File: config.mk
export PLATFORM = asap7
export DESIGN_NAME = mem_port_arbiter
export DESIGN_NICKNAME = d
export VERILOG_FILES = /design/src/rtl/cpu_pkg.sv /design/src/rtl/mem_lat_counter.sv /design/src/rtl/mem_port_arbiter.sv
export SDC_FILE = /design/constraint.sdc
export NUM_CORES = 1
export LEC_CHECK = 0
export ABC_AREA = 1
export BUFFER_PORTS_ARGS = -buffer_cell BUFx2_ASAP7_75t_R
export CAP_MARGIN = 15
export CORE_MARGIN = 1.2
export CORE_UTILIZATION = 48
export CORNER = BC
export DETAILED_ROUTE_END_ITERATION = 6
export GPL_TIMING_DRIVEN = 0
export PLACE_DENSITY = 0.87
export SLEW_MARGIN = 15
export SYNTH_ARGS = -nofsm -noshare
export SYNTH_HDL_FRONTEND = slang
export SYNTH_SLANG_ARGS = --single-unit
File: constraint.sdc
# times in ps, capacitances in fF
create_clock -name clk -period 228 [get_ports clk]
set_input_delay 11.4 -clock clk [delete_from_list [all_inputs] [get_ports clk]]
set_output_delay 11.4 -clock clk [all_outputs]
set_load 0.5 [all_outputs]
File: src/rtl/cpu_pkg.sv
// Shared encodings and defaults for the memory port arbiter.
package cpu_pkg;

  typedef enum logic [1:0] {
    IDLE = 2'd0,
    BUSY = 2'd1,
    DONE = 2'd2
  } state_t;

  typedef enum logic {
    OWN_IF = 1'b0,
    OWN_D  = 1'b1
  } owner_t;

  localparam int DEF_MEM_LAT    = 4;
  localparam int DEF_STARVE_MAX = 3;

  // Width of the latency counter: it only has to hold MEM_LAT-1, but never
  // collapse to zero bits when MEM_LAT is 1.
  function automatic int cnt_width(input int lat);
    return (lat > 1) ? $clog2(lat) : 1;
  endfunction

endpackage

File: src/rtl/mem_lat_counter.sv
// Loadable down-counter that times the fixed memory latency of one access.
module mem_lat_counter #(
  parameter int CNT_W = 2
) (
  input  logic             clk,
  input  logic             rst,
  input  logic             load_i,
  input  logic [CNT_W-1:0] load_val_i,
  input  logic             dec_i,
  output logic             zero_o
);

  logic [CNT_W-1:0] cnt_q, cnt_d;

  // Load has priority; decrement stops at zero so the flag stays stable.
  always_comb begin
    cnt_d = cnt_q;
    if (load_i) begin
      cnt_d = load_val_i;
    end else if (dec_i && (cnt_q != '0)) begin
      cnt_d = cnt_q - 1'b1;
    end
  end

  // Counter register.
  always_ff @(posedge clk or posedge rst) begin
    if (rst) begin
      cnt_q <= '0;
    end else begin
      cnt_q <= cnt_d;
    end
  end

  assign zero_o = (cnt_q == '0);

endmodule

File: src/rtl/mem_port_arbiter.sv
// Shares one multi-cycle single-ported memory between instruction fetch and
// the load/store path. Each access is a fixed IDLE -> BUSY(MEM_LAT) -> DONE
// transaction; data wins ties unless fetch has been starved STARVE_MAX times.
module mem_port_arbiter
  import cpu_pkg::*;
#(
  parameter int ADDR_W     = 16,
  parameter int DATA_W     = 16,
  parameter int MEM_LAT    = DEF_MEM_LAT,
  parameter int STARVE_MAX = DEF_STARVE_MAX
) (
  input  logic              clk,
  input  logic              rst,
  input  logic              if_req,
  input  logic [ADDR_W-1:0] if_addr,
  output logic [DATA_W-1:0] if_rdata,
  output logic              if_done,
  output logic              if_stall,
  input  logic              d_req,
  input  logic              d_wr,
  input  logic [ADDR_W-1:0] d_addr,
  input  logic [DATA_W-1:0] d_wdata,
  output logic [DATA_W-1:0] d_rdata,
  output logic              d_done,
  output logic              d_stall,
  output logic              mem_enable,
  output logic              mem_wr,
  output logic [ADDR_W-1:0] mem_addr,
  output logic [DATA_W-1:0] mem_data_in,
  input  logic [DATA_W-1:0] mem_data_out
);

  localparam int CNT_W = cnt_width(MEM_LAT);
  localparam int STV_W = (STARVE_MAX > 0) ? $clog2(STARVE_MAX + 1) : 1;
  localparam logic [CNT_W-1:0] LAT_LOAD = CNT_W'(MEM_LAT - 1);
  localparam logic [STV_W-1:0] STV_SAT  = STV_W'(STARVE_MAX);

  state_t            state_q, state_d;
  owner_t            owner_q, owner_d;
  logic [ADDR_W-1:0] addr_q, addr_d;
  logic [DATA_W-1:0] wdata_q, wdata_d;
  logic              wr_q, wr_d;
  logic [DATA_W-1:0] if_rdata_q, if_rdata_d;
  logic [DATA_W-1:0] d_rdata_q, d_rdata_d;
  logic [STV_W-1:0]  starve_q, starve_d;

  logic cnt_load, cnt_dec, cnt_zero;
  logic pick_d;

  mem_lat_counter #(
    .CNT_W(CNT_W)
  ) u_lat_cnt (
    .clk       (clk),
    .rst       (rst),
    .load_i    (cnt_load),
    .load_val_i(LAT_LOAD),
    .dec_i     (cnt_dec),
    .zero_o    (cnt_zero)
  );

  // Data wins unless fetch is also waiting and has hit the starvation limit.
  assign pick_d = d_req & ~(if_req & (starve_q == STV_SAT));

  // Next-state, grant latching, read capture and starvation bookkeeping.
  always_comb begin
    state_d    = state_q;
    owner_d    = owner_q;
    addr_d     = addr_q;
    wdata_d    = wdata_q;
    wr_d       = wr_q;
    if_rdata_d = if_rdata_q;
    d_rdata_d  = d_rdata_q;
    starve_d   = starve_q;
    cnt_load   = 1'b0;
    cnt_dec    = 1'b0;
    unique case (state_q)
      IDLE: begin
        if (if_req || d_req) begin
          cnt_load = 1'b1;
          state_d  = BUSY;
          if (pick_d) begin
            owner_d = OWN_D;
            addr_d  = d_addr;
            wdata_d = d_wdata;
            wr_d    = d_wr;
            if (!if_req) begin
              starve_d = '0;
            end else if (starve_q != STV_SAT) begin
              starve_d = starve_q + 1'b1;
            end
          end else begin
            owner_d  = OWN_IF;
            addr_d   = if_addr;
            wdata_d  = '0;
            wr_d     = 1'b0;
            starve_d = '0;
          end
        end
      end
      BUSY: begin
        cnt_dec = 1'b1;
        if (cnt_zero) begin
          state_d = DONE;
          if (!wr_q) begin
            if (owner_q == OWN_D) d_rdata_d  = mem_data_out;
            else                  if_rdata_d = mem_data_out;
          end
        end
      end
      DONE: begin
        state_d = IDLE;
      end
      default: begin
        state_d = IDLE;
      end
    endcase
  end

  // State and datapath registers; reset discards any in-flight access.
  always_ff @(posedge clk or posedge rst) begin
    if (rst) begin
      state_q    <= IDLE;
      owner_q    <= OWN_IF;
      addr_q     <= '0;
      wdata_q    <= '0;
      wr_q       <= 1'b0;
      if_rdata_q <= '0;
      d_rdata_q  <= '0;
      starve_q   <= '0;
    end else begin
      state_q    <= state_d;
      owner_q    <= owner_d;
      addr_q     <= addr_d;
      wdata_q    <= wdata_d;
      wr_q       <= wr_d;
      if_rdata_q <= if_rdata_d;
      d_rdata_q  <= d_rdata_d;
      starve_q   <= starve_d;
    end
  end

  // Memory pins: write strobe is qualified by the busy phase so it can never
  // appear without enable.
  assign mem_enable  = (state_q == BUSY);
  assign mem_wr      = (state_q == BUSY) & wr_q;
  assign mem_addr    = addr_q;
  assign mem_data_in = wdata_q;

  assign if_done  = (state_q == DONE) & (owner_q == OWN_IF);
  assign d_done   = (state_q == DONE) & (owner_q == OWN_D);
  assign if_rdata = if_rdata_q;
  assign d_rdata  = d_rdata_q;

  // Stalls hold the requester until its completion pulse; forced low in reset.
  assign if_stall = if_req & ~if_done & ~rst;
  assign d_stall  = d_req & ~d_done & ~rst;

endmodule

== Yosys cells after proc, flatten, opt, wreduce, memory -nomap -nowiden ==
Cells that the tools add are included.

* Add/sub/neg operators: 2
* Equality and inequality tests: 7
* Multiplexer cells: 15
* Bitwise operators: 15
* Reductions and logical operators: 11

{| class="wikitable"
|+ Operators with widths
! cell !! count
|-
| two-way mux 16 bit || 2
|-
| two-way mux 2 bit || 7
|-
| AND 1 bit || 9
|-
| AND reduction 4 bit || 2
|-
| inverter 1 bit || 6
|-
| two-way mux 1 bit || 5
|-
| == test 2 bit (second input constant) || 2
|-
| zero test 2 bit || 2
|-
| inequality test 2 bit (second input constant) || 2
|-
| case mux 2 bit (2 select lines) || 1
|-
| AND reduction 2 bit || 2
|-
| nonzero test 2 bit || 2
|-
| inequality test 3 x 2 -> 1 bit (second input constant) || 1
|-
| AND reduction 3 bit || 1
|-
| adder 2 x 1 -> 2 bit (second input constant) || 1
|-
| == test 2 x 1 -> 1 bit (second input constant) || 1
|-
| inequality test 2 x 1 -> 1 bit (second input constant) || 1
|-
| subtractor 2 x 1 -> 2 bit (second input constant) || 1
|-
| logical AND 1 bit || 1
|-
| logical OR 1 bit || 1
|}

* Flip-flop bits (word level): 72
* Bits of input ports: 69

== Depth between registers and ports, before layout ==
Gate-level depths: netlist of the first run.

* Depth after elaboration: 6
* Gate-level depth with buffers: 6

== Hierarchy ==
From an unflattened synthesis of the first run, not the netlist that was laid out.

* Cell total of the unflattened synthesis: 419
* Area, all modules: 60.624 um2

{| class="wikitable"
|+ Modules (own cells, without submodules)
! module !! instances !! cells an instance !! area an instance (um2) !! sequential area each (um2)
|-
| mem_port_arbiter || 1 || 405 || 58.728 || 26.536
|-
| mem_lat_counter || 1 || 14 || 1.895 || 0.758
|}

== Least setup slack after synthesis of the first run ==
Ideal clock, no wire load.

* Path type: input-to-output
* Start: in rst
* End: out d_stall
* Data arrival time: 234.8 ps
* Data required time: 216.6 ps
* Slack: -18.2 ps
* Cell stages on the path: 2
* Path through: INVx1 > OA211x2

* Cells in the longest elaborated chain, start to end: 2

{| class="wikitable"
|+ Ends and longest elaborated chain
! what !! RTL line !! text
|-
| start, declared || mem_port_arbiter.sv:13 || <nowiki>input logic rst,</nowiki>
|-
| inverter 1 bit || mem_port_arbiter.sv:156 || <nowiki>assign d_stall = d_req & ~d_done & ~rst;</nowiki>
|-
| AND 1 bit || mem_port_arbiter.sv:156 ||
|-
| end, declared || mem_port_arbiter.sv:25 || <nowiki>output logic d_stall,</nowiki>
|}

No other way between the ends.

== Worst setup path after layout of the first run ==
* Start: reg owner_q
* End: out if_stall

* Cells in the longest elaborated chain, start to end: 5

{| class="wikitable"
|+ Ends and longest elaborated chain
! what !! RTL line !! text
|-
| start, declared || mem_port_arbiter.sv:39 || <nowiki>owner_t owner_q, owner_d;</nowiki>
|-
| start signal, assigned || mem_port_arbiter.sv:132 || <nowiki>owner_q <= owner_d;</nowiki>
|-
| inverter 1 bit (no line) || n/a ||
|-
| AND 1 bit || mem_port_arbiter.sv:149 || <nowiki>assign if_done = (state_q == DONE) & (owner_q == OWN_IF);</nowiki>
|-
| inverter 1 bit || mem_port_arbiter.sv:155 || <nowiki>assign if_stall = if_req & ~if_done & ~rst;</nowiki>
|-
| AND 1 bit (2 in series) || mem_port_arbiter.sv:155 ||
|-
| end, declared || mem_port_arbiter.sv:18 || <nowiki>output logic if_stall,</nowiki>
|}

No other way between the ends.

==> results.txt, run 1 <==
Hold Crit Depth: 5
Worst path slowest cell: DFFASRHQNx1
Register-to-Register Path Depth: 8
Worst-Margin Slew: 245.7 ps
Core Area: 117.8 um2
Die width: 13.37 um
Fmax: 4680 MHz
Multi-input gate area: 23.95 um2
Most common cell in the synthesized netlist: INVx1
Yosys reg bits: 72
Initial cell density of the core: 0.4905
Area growth syn-to-layout: 49.25%
Comb power frac: 0.544
Main flop type after synthesis: DFFASRHQNx1
Layout fillers: 542
Crit-path max FO: 10
Clock transition at path regs: 18 ps
RSZ-0062 raised after global routing: false
Crit path capture: if_stall
1st-iter DRT viols: 62
Net Switching: 1.152 mW
Status: completed
Root Driver: BUFx4
Int Pwr: 1.626 mW
Final setup margin: 14.34 ps
R2r setup slk: 15 ps
Die area: 178.8 um2
LEAKAGE: 39.70 nW
Nets: 838
# rows: 40
Switching share of power: 0.4146
Finished Layout Cells: 854
Finished Core Util: 0.7321
Final worst path period need: 213.7 ps
Peak supply drop: 16.91 mV
Worst-path cell chain: BUFx3 > INVx2 > BUFx3 > OA211x2 > BUFx2
Warnings from Yosys: 1
Power share of the clock group: 0.116
CP startpoint: owner_q
GRT Util Overall: 0.09865
HP Class: input pin to flop
Layout cell share with drive strength beyond 1: 0.4444
DRT antenna net count: 0
Reg2reg end: mem_addr[15]
H-tree depth: 3
Clock sink count: 72
CP dominant cell by count: BUFx3
Area of the mapped netlist: 57.78 um2
Fin area: 86.24 um2
HPWL after DPL: 997.5 um
Gate Count Post-Synth: 394
Seq pwr share: 0.341
CP required: 217 ps
IO buf count: 138
Hold Vio Cnt, Final: 0
Floorplan die height: 13.37 um
Critical Path End Type: output port
Post-place instance area: 73.29 um2
Final WL: 1.458 mm
I/O pin cnt: 139
Placer Congestion: 0.5164
Post-CTS Setup Inserts: 0
Total Negative Setup Slacks: 0 ps
First-pass GRT wire length: 2.298 mm
Fin. max-slew vios: 0
Via density: 5.815
Setup WS pre-CTS: 13.74 ps
Crit path kind: flop to output port
Largest net degree at the start of global routing: 75
# diodes: 0
Max_slew headroom: 0.2323
Max-Cap Viols: 0
Syn Area/Cell: 0.1467 um2
WL per Instance: 1.707 um
Dominant cells by area after synthesis: DFFASRHQNx1 (47%), OAI21x1 (13%), NAND3x1 (9.2%)
Startpoint types: flop
Pwr/cell area: 32210 mW/mm2
Reg2Reg Launch Point: starve_q[0]
Footprint of the flip-flops and latches: 27.29 um2
Fin Clk Skew: 2.457 ps
Overflow after GRT: 0
Crit-path max cell delay: 40 ps
Final setup vio count: 0
Clock tree buffer depth: 2
Clock latency at the later pin of the worst-skew pair: 46 ps
Buf/Inv on CP: 4
Post-synthesis cell type count: 25
TritonCTS buffer count: 9
Seq/Total Area, Yosys: 0.4724
Commonest cells post-synth: INVx1 (88), DFFASRHQNx1 (72), OAI21x1 (66)
Final Cycle Share: 0.9371
CP arrival: 202 ps
Delay-heaviest family, CP: buffers and inverters
Vias in the first global route: 4869
TritonCTS clock tree: done
Min Hold Slack: 2.172 ps
Inst Count DP: 683
Synth async-reset ratio: 1.000
Initial DRT Pass Iterations: 4
Remaining DRCs: 0
Largest area contributor in the netlist: DFFASRHQNx1
Tot Pwr: 2.778 mW
Top cell type's share of synthesized area: 0.4724
Crit. path cell count: 5
Via count: 4966
-- metal layers --
metal,track usage,routed length [um]
M6,0,0
M7,0,0
M3,0.2075,758
M4,0.04814,172
M5,0.02887,60
M2,0.1981,467
-- power by group through the flow --
| stage | combinational, mW | clock, mW | sequential (mW) |
|---|---|---|---|
| 6_report | 1.51 | 0.321 | 0.946 |
| 5_1_grt | 1.59 | 0.339 | 0.958 |
| 4_1_cts | 1.50 | 0.324 | 0.945 |
| 3_5_place_dp | 1.38 | 0 | 0.960 |
| 3_3_place_gp | 1.36 | 0 | 0.953 |
| 2_1_floorplan | 0.988 | 0 | 0.943 |
-- cell type report --
cell class | count | share of cell area
buffer | 22 | 0.02654
clock buffer | 12 | 0.01505
clock inverter | 4 | 0.003888
inverter | 93 | 0.04903
multi-input combinational | 206 | 0.2778
sequential | 72 | 0.3165
tap | 80 | 0.02705
tie | 72 | 0.03652
timing repair buffer | 293 | 0.2477
-- cell usage in the layout (no fill, tap or decap) --
cell type and count:
BUFx2 301, INVx1 87, DFFASRHQNx1 72, TIEHIx1 72, OAI21x1 66, NAND2x1 53, NAND3x1 33, NOR2x1 20
OAI22x1 19, BUFx4 10, BUFx3 9, AO21x1 5, INVx2 4, BUFx6f 4, INVx3 3, AOI21x1 2
NOR2x2 2, OA211x2 2, INVx6 1, BUFx12f 1, AND2x2 1, NAND3x2 1, NAND2x2 1, BUFx4f 1
AND3x1 1, INVx4 1, BUFx12 1, INVx5 1
-- worst min-delay path by stage --
stage / startpoint / end / slack (ps)
after floorplan: d_wdata[0] / mem_data_in[0] / 11
after global placement: d_wdata[8] / mem_data_in[8] / 23
after detailed placement: d_wdata[9] / mem_data_in[9] / 24
after CTS: if_addr[7] / mem_addr[7] / -11
after global routing: if_req / starve_q[1] / 0.4
final: if_addr[11] / mem_addr[11] / 2
-- kinds of logic after synthesis --
group,count (synthesis),share of synthesized area
AND/OR/NAND/NOR,112,0.2178
buffers and inverters,115,0.1123
flip-flops,72,0.4724
AO/OA/AOI/OAI,94,0.1968
other,1,0.0007570
-- worst min-delay path, stage by stage --
cell	delay, ps
BUFx2	10
BUFx2	13
OAI21x1	9
OAI21x1	7
BUFx2	12
-- timing repair --
action                                 4_1_cts  5_1_grt
hold buffers                               141       14
endpoints found under the hold margin       67       14
resized for setup                            0        1
setup endpoints to repair                    0        1
-- state kept, by name, indices dropped and copies added (netlist names) --
signal,count
d_rdata,16
if_rdata,16
mem_addr,16
mem_data_in,16
starve_q,2
state_q,2
u_lat_cnt.cnt_q,2
owner_q,1
wr_q,1
(Power assumes the default switching activity.)
==> run 2, diff against run 1 <==
- SETUP_SLACK_MARGIN: default -> 15.0
==> run 2 against run 1 <==
Net effect:
- fmax increased by 1.6%
- wire length increased by 1.9%
- non-clock buffer count increased by 6
- register-to-register slack improved by 14 ps
- via count increased by 1.0%
- design area increased by 0.64%
- clock power about the same
- sequential power about the same
- worst setup slack improved by 3.4 ps
- combinational power about the same
- sequential share of layout area decreased by 0.20 points
==> results.txt, run 2 (synthesis gave the netlist of run 1 again) <==
Via density: 5.833 (+0.30%)
Layout fillers: 541 (-0.18%)
Pwr/cell area: 32000 mW/mm2 (-0.66%)
Fin. max-slew vios: 0 (unchanged)
Startpoint types: flop
CP required: 217 ps (about the same)
Clock latency at the later pin of the worst-skew pair: 46 ps (about the same)
Area growth syn-to-layout: 50.21%
Most frequent cells in the layout: BUFx2 (302), INVx1 (87), DFFASRHQNx1 (72), TIEHIx1 (72), OAI21x1 (66)
WL per Instance: 1.727 um (+1.1%)
Final WL: 1.485 mm (+1.9%)
Status: completed
Setup WS pre-CTS: 13.74 ps (unchanged)
CP arrival: 199 ps (-3 ps)
Fin Clk Skew: 2.482 ps (+0.02424 ps)
Floorplan die height: 13.37 um (unchanged)
Hold Vio Cnt, Final: 0 (unchanged)
Layout cell share with drive strength beyond 1: 0.4487 (+0.004274)
Core Area: 117.8 um2 (unchanged)
Final setup margin: 17.77 ps (+3.436 ps)
Initial DRT Pass Iterations: 4 (unchanged)
Clock tree buffer depth: 2 (unchanged)
HP Class: input pin to flop
Hold Crit Depth: 5 (unchanged)
# rows: 40 (unchanged)
Overflow after GRT: 0 (unchanged)
TritonCTS buffer count: 9 (unchanged)
TritonCTS clock tree: done
Clock sink count: 72 (unchanged)
1st-iter DRT viols: 65 (+4.8%)
LEAKAGE: 40.12 nW (+1.0%)
Finished Core Util: 0.7368 (+0.004703)
GRT Util Overall: 0.09912 (+0.0004639)
Remaining DRCs: 0 (unchanged)
Die area: 178.8 um2 (unchanged)
First-pass GRT wire length: 2.314 mm (+0.70%)
# diodes: 0 (unchanged)
RSZ-0062 raised after global routing: true
Placer Congestion: 0.5164 (unchanged)
Max-Cap Viols: 0 (unchanged)
Clock transition at path regs: 18 ps (about the same)
Commonest non-fill, non-tap cell in the layout: BUFx2
Final worst path period need: 210.2 ps (-3.436 ps)
Crit path kind: flop to output port
I/O pin cnt: 139 (unchanged)
Via count: 5016 (+1.0%)
H-tree depth: 3 (unchanged)
Fmax: 4757 MHz (+1.6%)
IO buf count: 138 (unchanged)
Critical Path End Type: output port
HPWL after DPL: 997.5 um (unchanged)
Final setup vio count: 0 (unchanged)
Initial cell density of the core: 0.4905 (unchanged)
Register-to-Register Path Depth: 7 (-1)
Crit-path max FO: 10 (unchanged)
Max_slew headroom: 0.4429 (+0.2107)
Nets: 844 (+0.72%)
Final Cycle Share: 0.9220 (-0.01507)
Die width: 13.37 um (unchanged)
Largest net degree at the start of global routing: 75 (unchanged)
Total Negative Setup Slacks: 0 ps (unchanged)
DRT antenna net count: 0 (unchanged)
Vias in the first global route: 4857 (-0.25%)
Worst-Margin Slew: 178.3 ps (-67.42 ps)
Peak supply drop: 15.82 mV (-6.5%)
Root Driver: BUFx4
## run 2: changes by cell type in the layout (fill, tap and decap cells not counted), sizes merged
cell and delta:
BUF +6
## run 2: cell type report
class	count	area, um2	share of cell area
clock buffer	12	1.298	0.01495
tie	72	3.149	0.03628
buffer	22	2.333	0.02688
timing repair buffer	299	21.86	0.2518
tap	80	2.333	0.02688
multi-input combinational	206	23.95	0.2760
inverter	93	4.243	0.04888
sequential	72	27.29	0.3145
clock inverter	4	0.3353	0.003864
## run 2: critical path, stage by stage, from the launching register on
cell	delay [ps]
DFFASRHQNx1	40
BUFx3	23
INVx2	18
BUFx4f	25
OA211x2	26
BUFx2	15
## run 2: repair_timing
action | CTS | global route
setup buffers | 0 | 4
hold buffers | 142 | 15
resized for setup | 2 | 2
endpoints found under the hold margin | 67 | 17
setup endpoints to repair | 2 | 3
pin swaps | 0 | 1
## run 2: where the power goes
group,leakage [nW],internal [mW],switching (mW),total [mW]
clock network,1.24,0.146,0.177,0.322
logic,30.6,0.653,0.856,1.51
registers,8.25,0.822,0.124,0.946
total,40.1,1.62,1.16,2.78
## run 2: through the flow
step                cells  hold slack, ps  total power [mW]  cell area, um2
finish                860           2.161             2.777           86.79
global route          860          0.3748             2.882           86.79
CTS                   841          -11.06             2.757           85.31
detailed placement    683           23.62             2.335           73.29
global placement      683           23.26             2.310           73.29
floorplan             465           10.89             1.931           60.90
## run 2: final timing paths
kind                                  from         endpoint  slack [ps]
min                                 if_req      starve_q[1]           2
max in group asynchronous              rst   mem_data_in[3]         175
min in group asynchronous              rst      if_rdata[0]           8
min reg2reg                mem_data_in[11]  mem_data_in[11]          39
max                                owner_q         if_stall          18
max reg2reg                     state_q[0]      mem_addr[4]          28
## run 2: metal layers
layer | global-route usage | wire length (um) | vias to the layer above
M7 | 0 | 0 | -
M6 | 0 | 0 | 0
M5 | 0.02887 | 60 | 0
M4 | 0.04704 | 180 | 74
M3 | 0.2102 | 773 | 342
M2 | 0.1983 | 470 | 2692
M1 | - | - | 1908
==> run 3, diff against run 2 <==
- CORE_ASPECT_RATIO: default -> 1.4
==> run 3 against run 2 <==
Net effect:
- sequential power is essentially flat
- wire length is the same
- clock skew grew 0.068 ps
- sequential share of layout area shrank 0.25 points
- first-iteration DRC count grew 68%
- non-clock buffer count shrank 3
- hold slack gained 0.064 ps
==> results.txt, run 3 (synthesis gave the netlist of run 1 again) <==
Max_slew headroom: 0.6862 (+0.2433)
Final WL: 1.485 mm (unchanged)
DRT antenna net count: 0 (unchanged)
Largest net degree at the start of global routing: 75 (unchanged)
Clock transition at path regs: 19 ps (about the same)
Worst-path cell chain: BUFx3 > INVx2 > BUFx4f > OA211x2 > BUFx2
Vias in the first global route: 4984 (+2.6%)
Fin. max-slew vios: 0 (unchanged)
Clock tree buffer depth: 2 (unchanged)
Core Area: 116.5 um2 (-1.1%)
Nets: 841 (-0.36%)
Overflow after GRT: 0 (unchanged)
Crit path kind: flop to output port
TritonCTS buffer count: 9 (unchanged)
Max-Cap Viols: 0 (unchanged)
Floorplan die height: 15.38 um (+15%)
Die width: 11.67 um (-13%)
Peak supply drop: 10.22 mV (-35%)
Commonest non-fill, non-tap cell in the layout: BUFx2
Via count: 5002 (-0.28%)
Layout fillers: 519 (-4.1%)
Placer Congestion: 0.5479 (+6.1%)
Fmax: 4767 MHz (+0.22%)
Crit-path max FO: 10 (unchanged)
Pwr/cell area: 31780 mW/mm2 (-0.67%)
Finished Core Util: 0.7509 (+0.01418)
Final Cycle Share: 0.9200 (-0.002055)
Startpoint types: flop
Clock latency at the later pin of the worst-skew pair: 46 ps (about the same)
I/O pin cnt: 139 (unchanged)
CP arrival: 198 ps (about the same)
Footprint of the flip-flops and latches: 27.29 um2 (unchanged)
LEAKAGE: 40.52 nW (+1.0%)
1st-iter DRT viols: 109 (+68%)
WL per Instance: 1.705 um (-1.3%)
HPWL after DPL: 1.013 mm (+1.6%)
Crit-path max cell delay: 40 ps (about the same)
# rows: 47 (+18%)
CP required: 217 ps (about the same)
Post-CTS Setup Inserts: 0 (unchanged)
Final worst path period need: 209.8 ps (-0.4686 ps)
TritonCTS clock tree: done
Total Negative Setup Slacks: 0 ps (unchanged)
GRT Util Overall: 0.1028 (+0.003699)
Final setup vio count: 0 (unchanged)
Worst path slowest cell: DFFASRHQNx1
First-pass GRT wire length: 2.369 mm (+2.4%)
Status: completed
RSZ-0062 raised after global routing: true
Worst-Margin Slew: 100.4 ps (-77.85 ps)
Area growth syn-to-layout: 51.40%
Initial cell density of the core: 0.4960 (+0.005524)
Multi-input gate area: 23.95 um2 (unchanged)
Hold Vio Cnt, Final: 0 (unchanged)
Initial DRT Pass Iterations: 4 (unchanged)
# diodes: 0 (unchanged)
Layout cell share with drive strength beyond 1: 0.4466 (-0.002129)
Clock sink count: 72 (unchanged)
Remaining DRCs: 0 (unchanged)
H-tree depth: 3 (unchanged)
Die area: 179.5 um2 (+0.42%)
Root Driver: BUFx4
Via density: 5.743 (-1.5%)
Fin Clk Skew: 2.550 ps (+0.06817 ps)
R2r setup slk: 21 ps (-7 ps)
HP Class: input pin to flop
IO buf count: 138 (unchanged)
Critical Path End Type: output port
Most frequent cells in the layout: BUFx2 (301), INVx1 (87), DFFASRHQNx1 (72), TIEHIx1 (72), OAI21x1 (66)
## run 3: cell types whose count changed in the layout (fill, tap and decap cells not counted)
cell,previous run,this run
BUFx3,13,8
BUFx16f,0,2
BUFx2,302,301
BUFx8,0,1
INVx2,3,4
INVx4,1,0
## run 3: layer usage
| metal | wire [um] | track usage |
|---|---|---|
| M2 | 461 | 0.1934 |
| M6 | 0 | 0 |
| M5 | 65 | 0.03381 |
| M7 | 0 | 0 |
| M4 | 161 | 0.04056 |
| M3 | 797 | 0.2300 |
## run 3: final timing paths
path,startpoint,to,depth (start not counted)
setup / recovery,owner_q,if_stall,5
hold / removal,if_addr[0],mem_addr[0],5
setup reg to reg,starve_q[0],mem_addr[13],7
hold reg to reg,mem_data_in[1],mem_data_in[1],1
max in group asynchronous,rst,if_rdata[8],6
min in group asynchronous,rst,mem_data_in[12],4
## run 3: area by class of cell
type,count,area share
tap,94,0.03133
clock buffer,12,0.01600
inverter,93,0.04833
multi-input combinational,206,0.2738
clock inverter,4,0.003667
tie,72,0.03600
timing repair buffer,296,0.2523
sequential,72,0.3120
buffer,22,0.02650
## run 3: critical path: cells and delay by family (launching register included)
kind / cells / cell delay (ps)
compound gates: 1 / 26
flops: 1 / 40
buf+inv: 4 / 82
## run 3: report_power, final
part	internal (mW)	switching, mW
combinational	0.650	0.852
sequential	0.821	0.124
clock	0.159	0.174
## run 3: through the flow
stage	setup slack, ps	instances	hold WS, ps	area, um2	power [mW]
2_1_floorplan	54.90	465	10.89	60.90	1.931
3_3_place_gp	19.00	697	23.32	73.70	2.307
3_5_place_dp	17.19	697	23.57	73.70	2.335
4_1_cts	17.11	856	-10.41	85.89	2.768
5_1_grt	13.15	871	1.162	87.48	2.887
6_report	18.24	871	2.225	87.48	2.780
## run 3: repair_timing
item	4_1_cts	5_1_grt
hold buffers	143	13
resized for setup	2	0
setup endpoints to repair	1	2
hold endpoints to repair	67	34
pin swaps	0	0
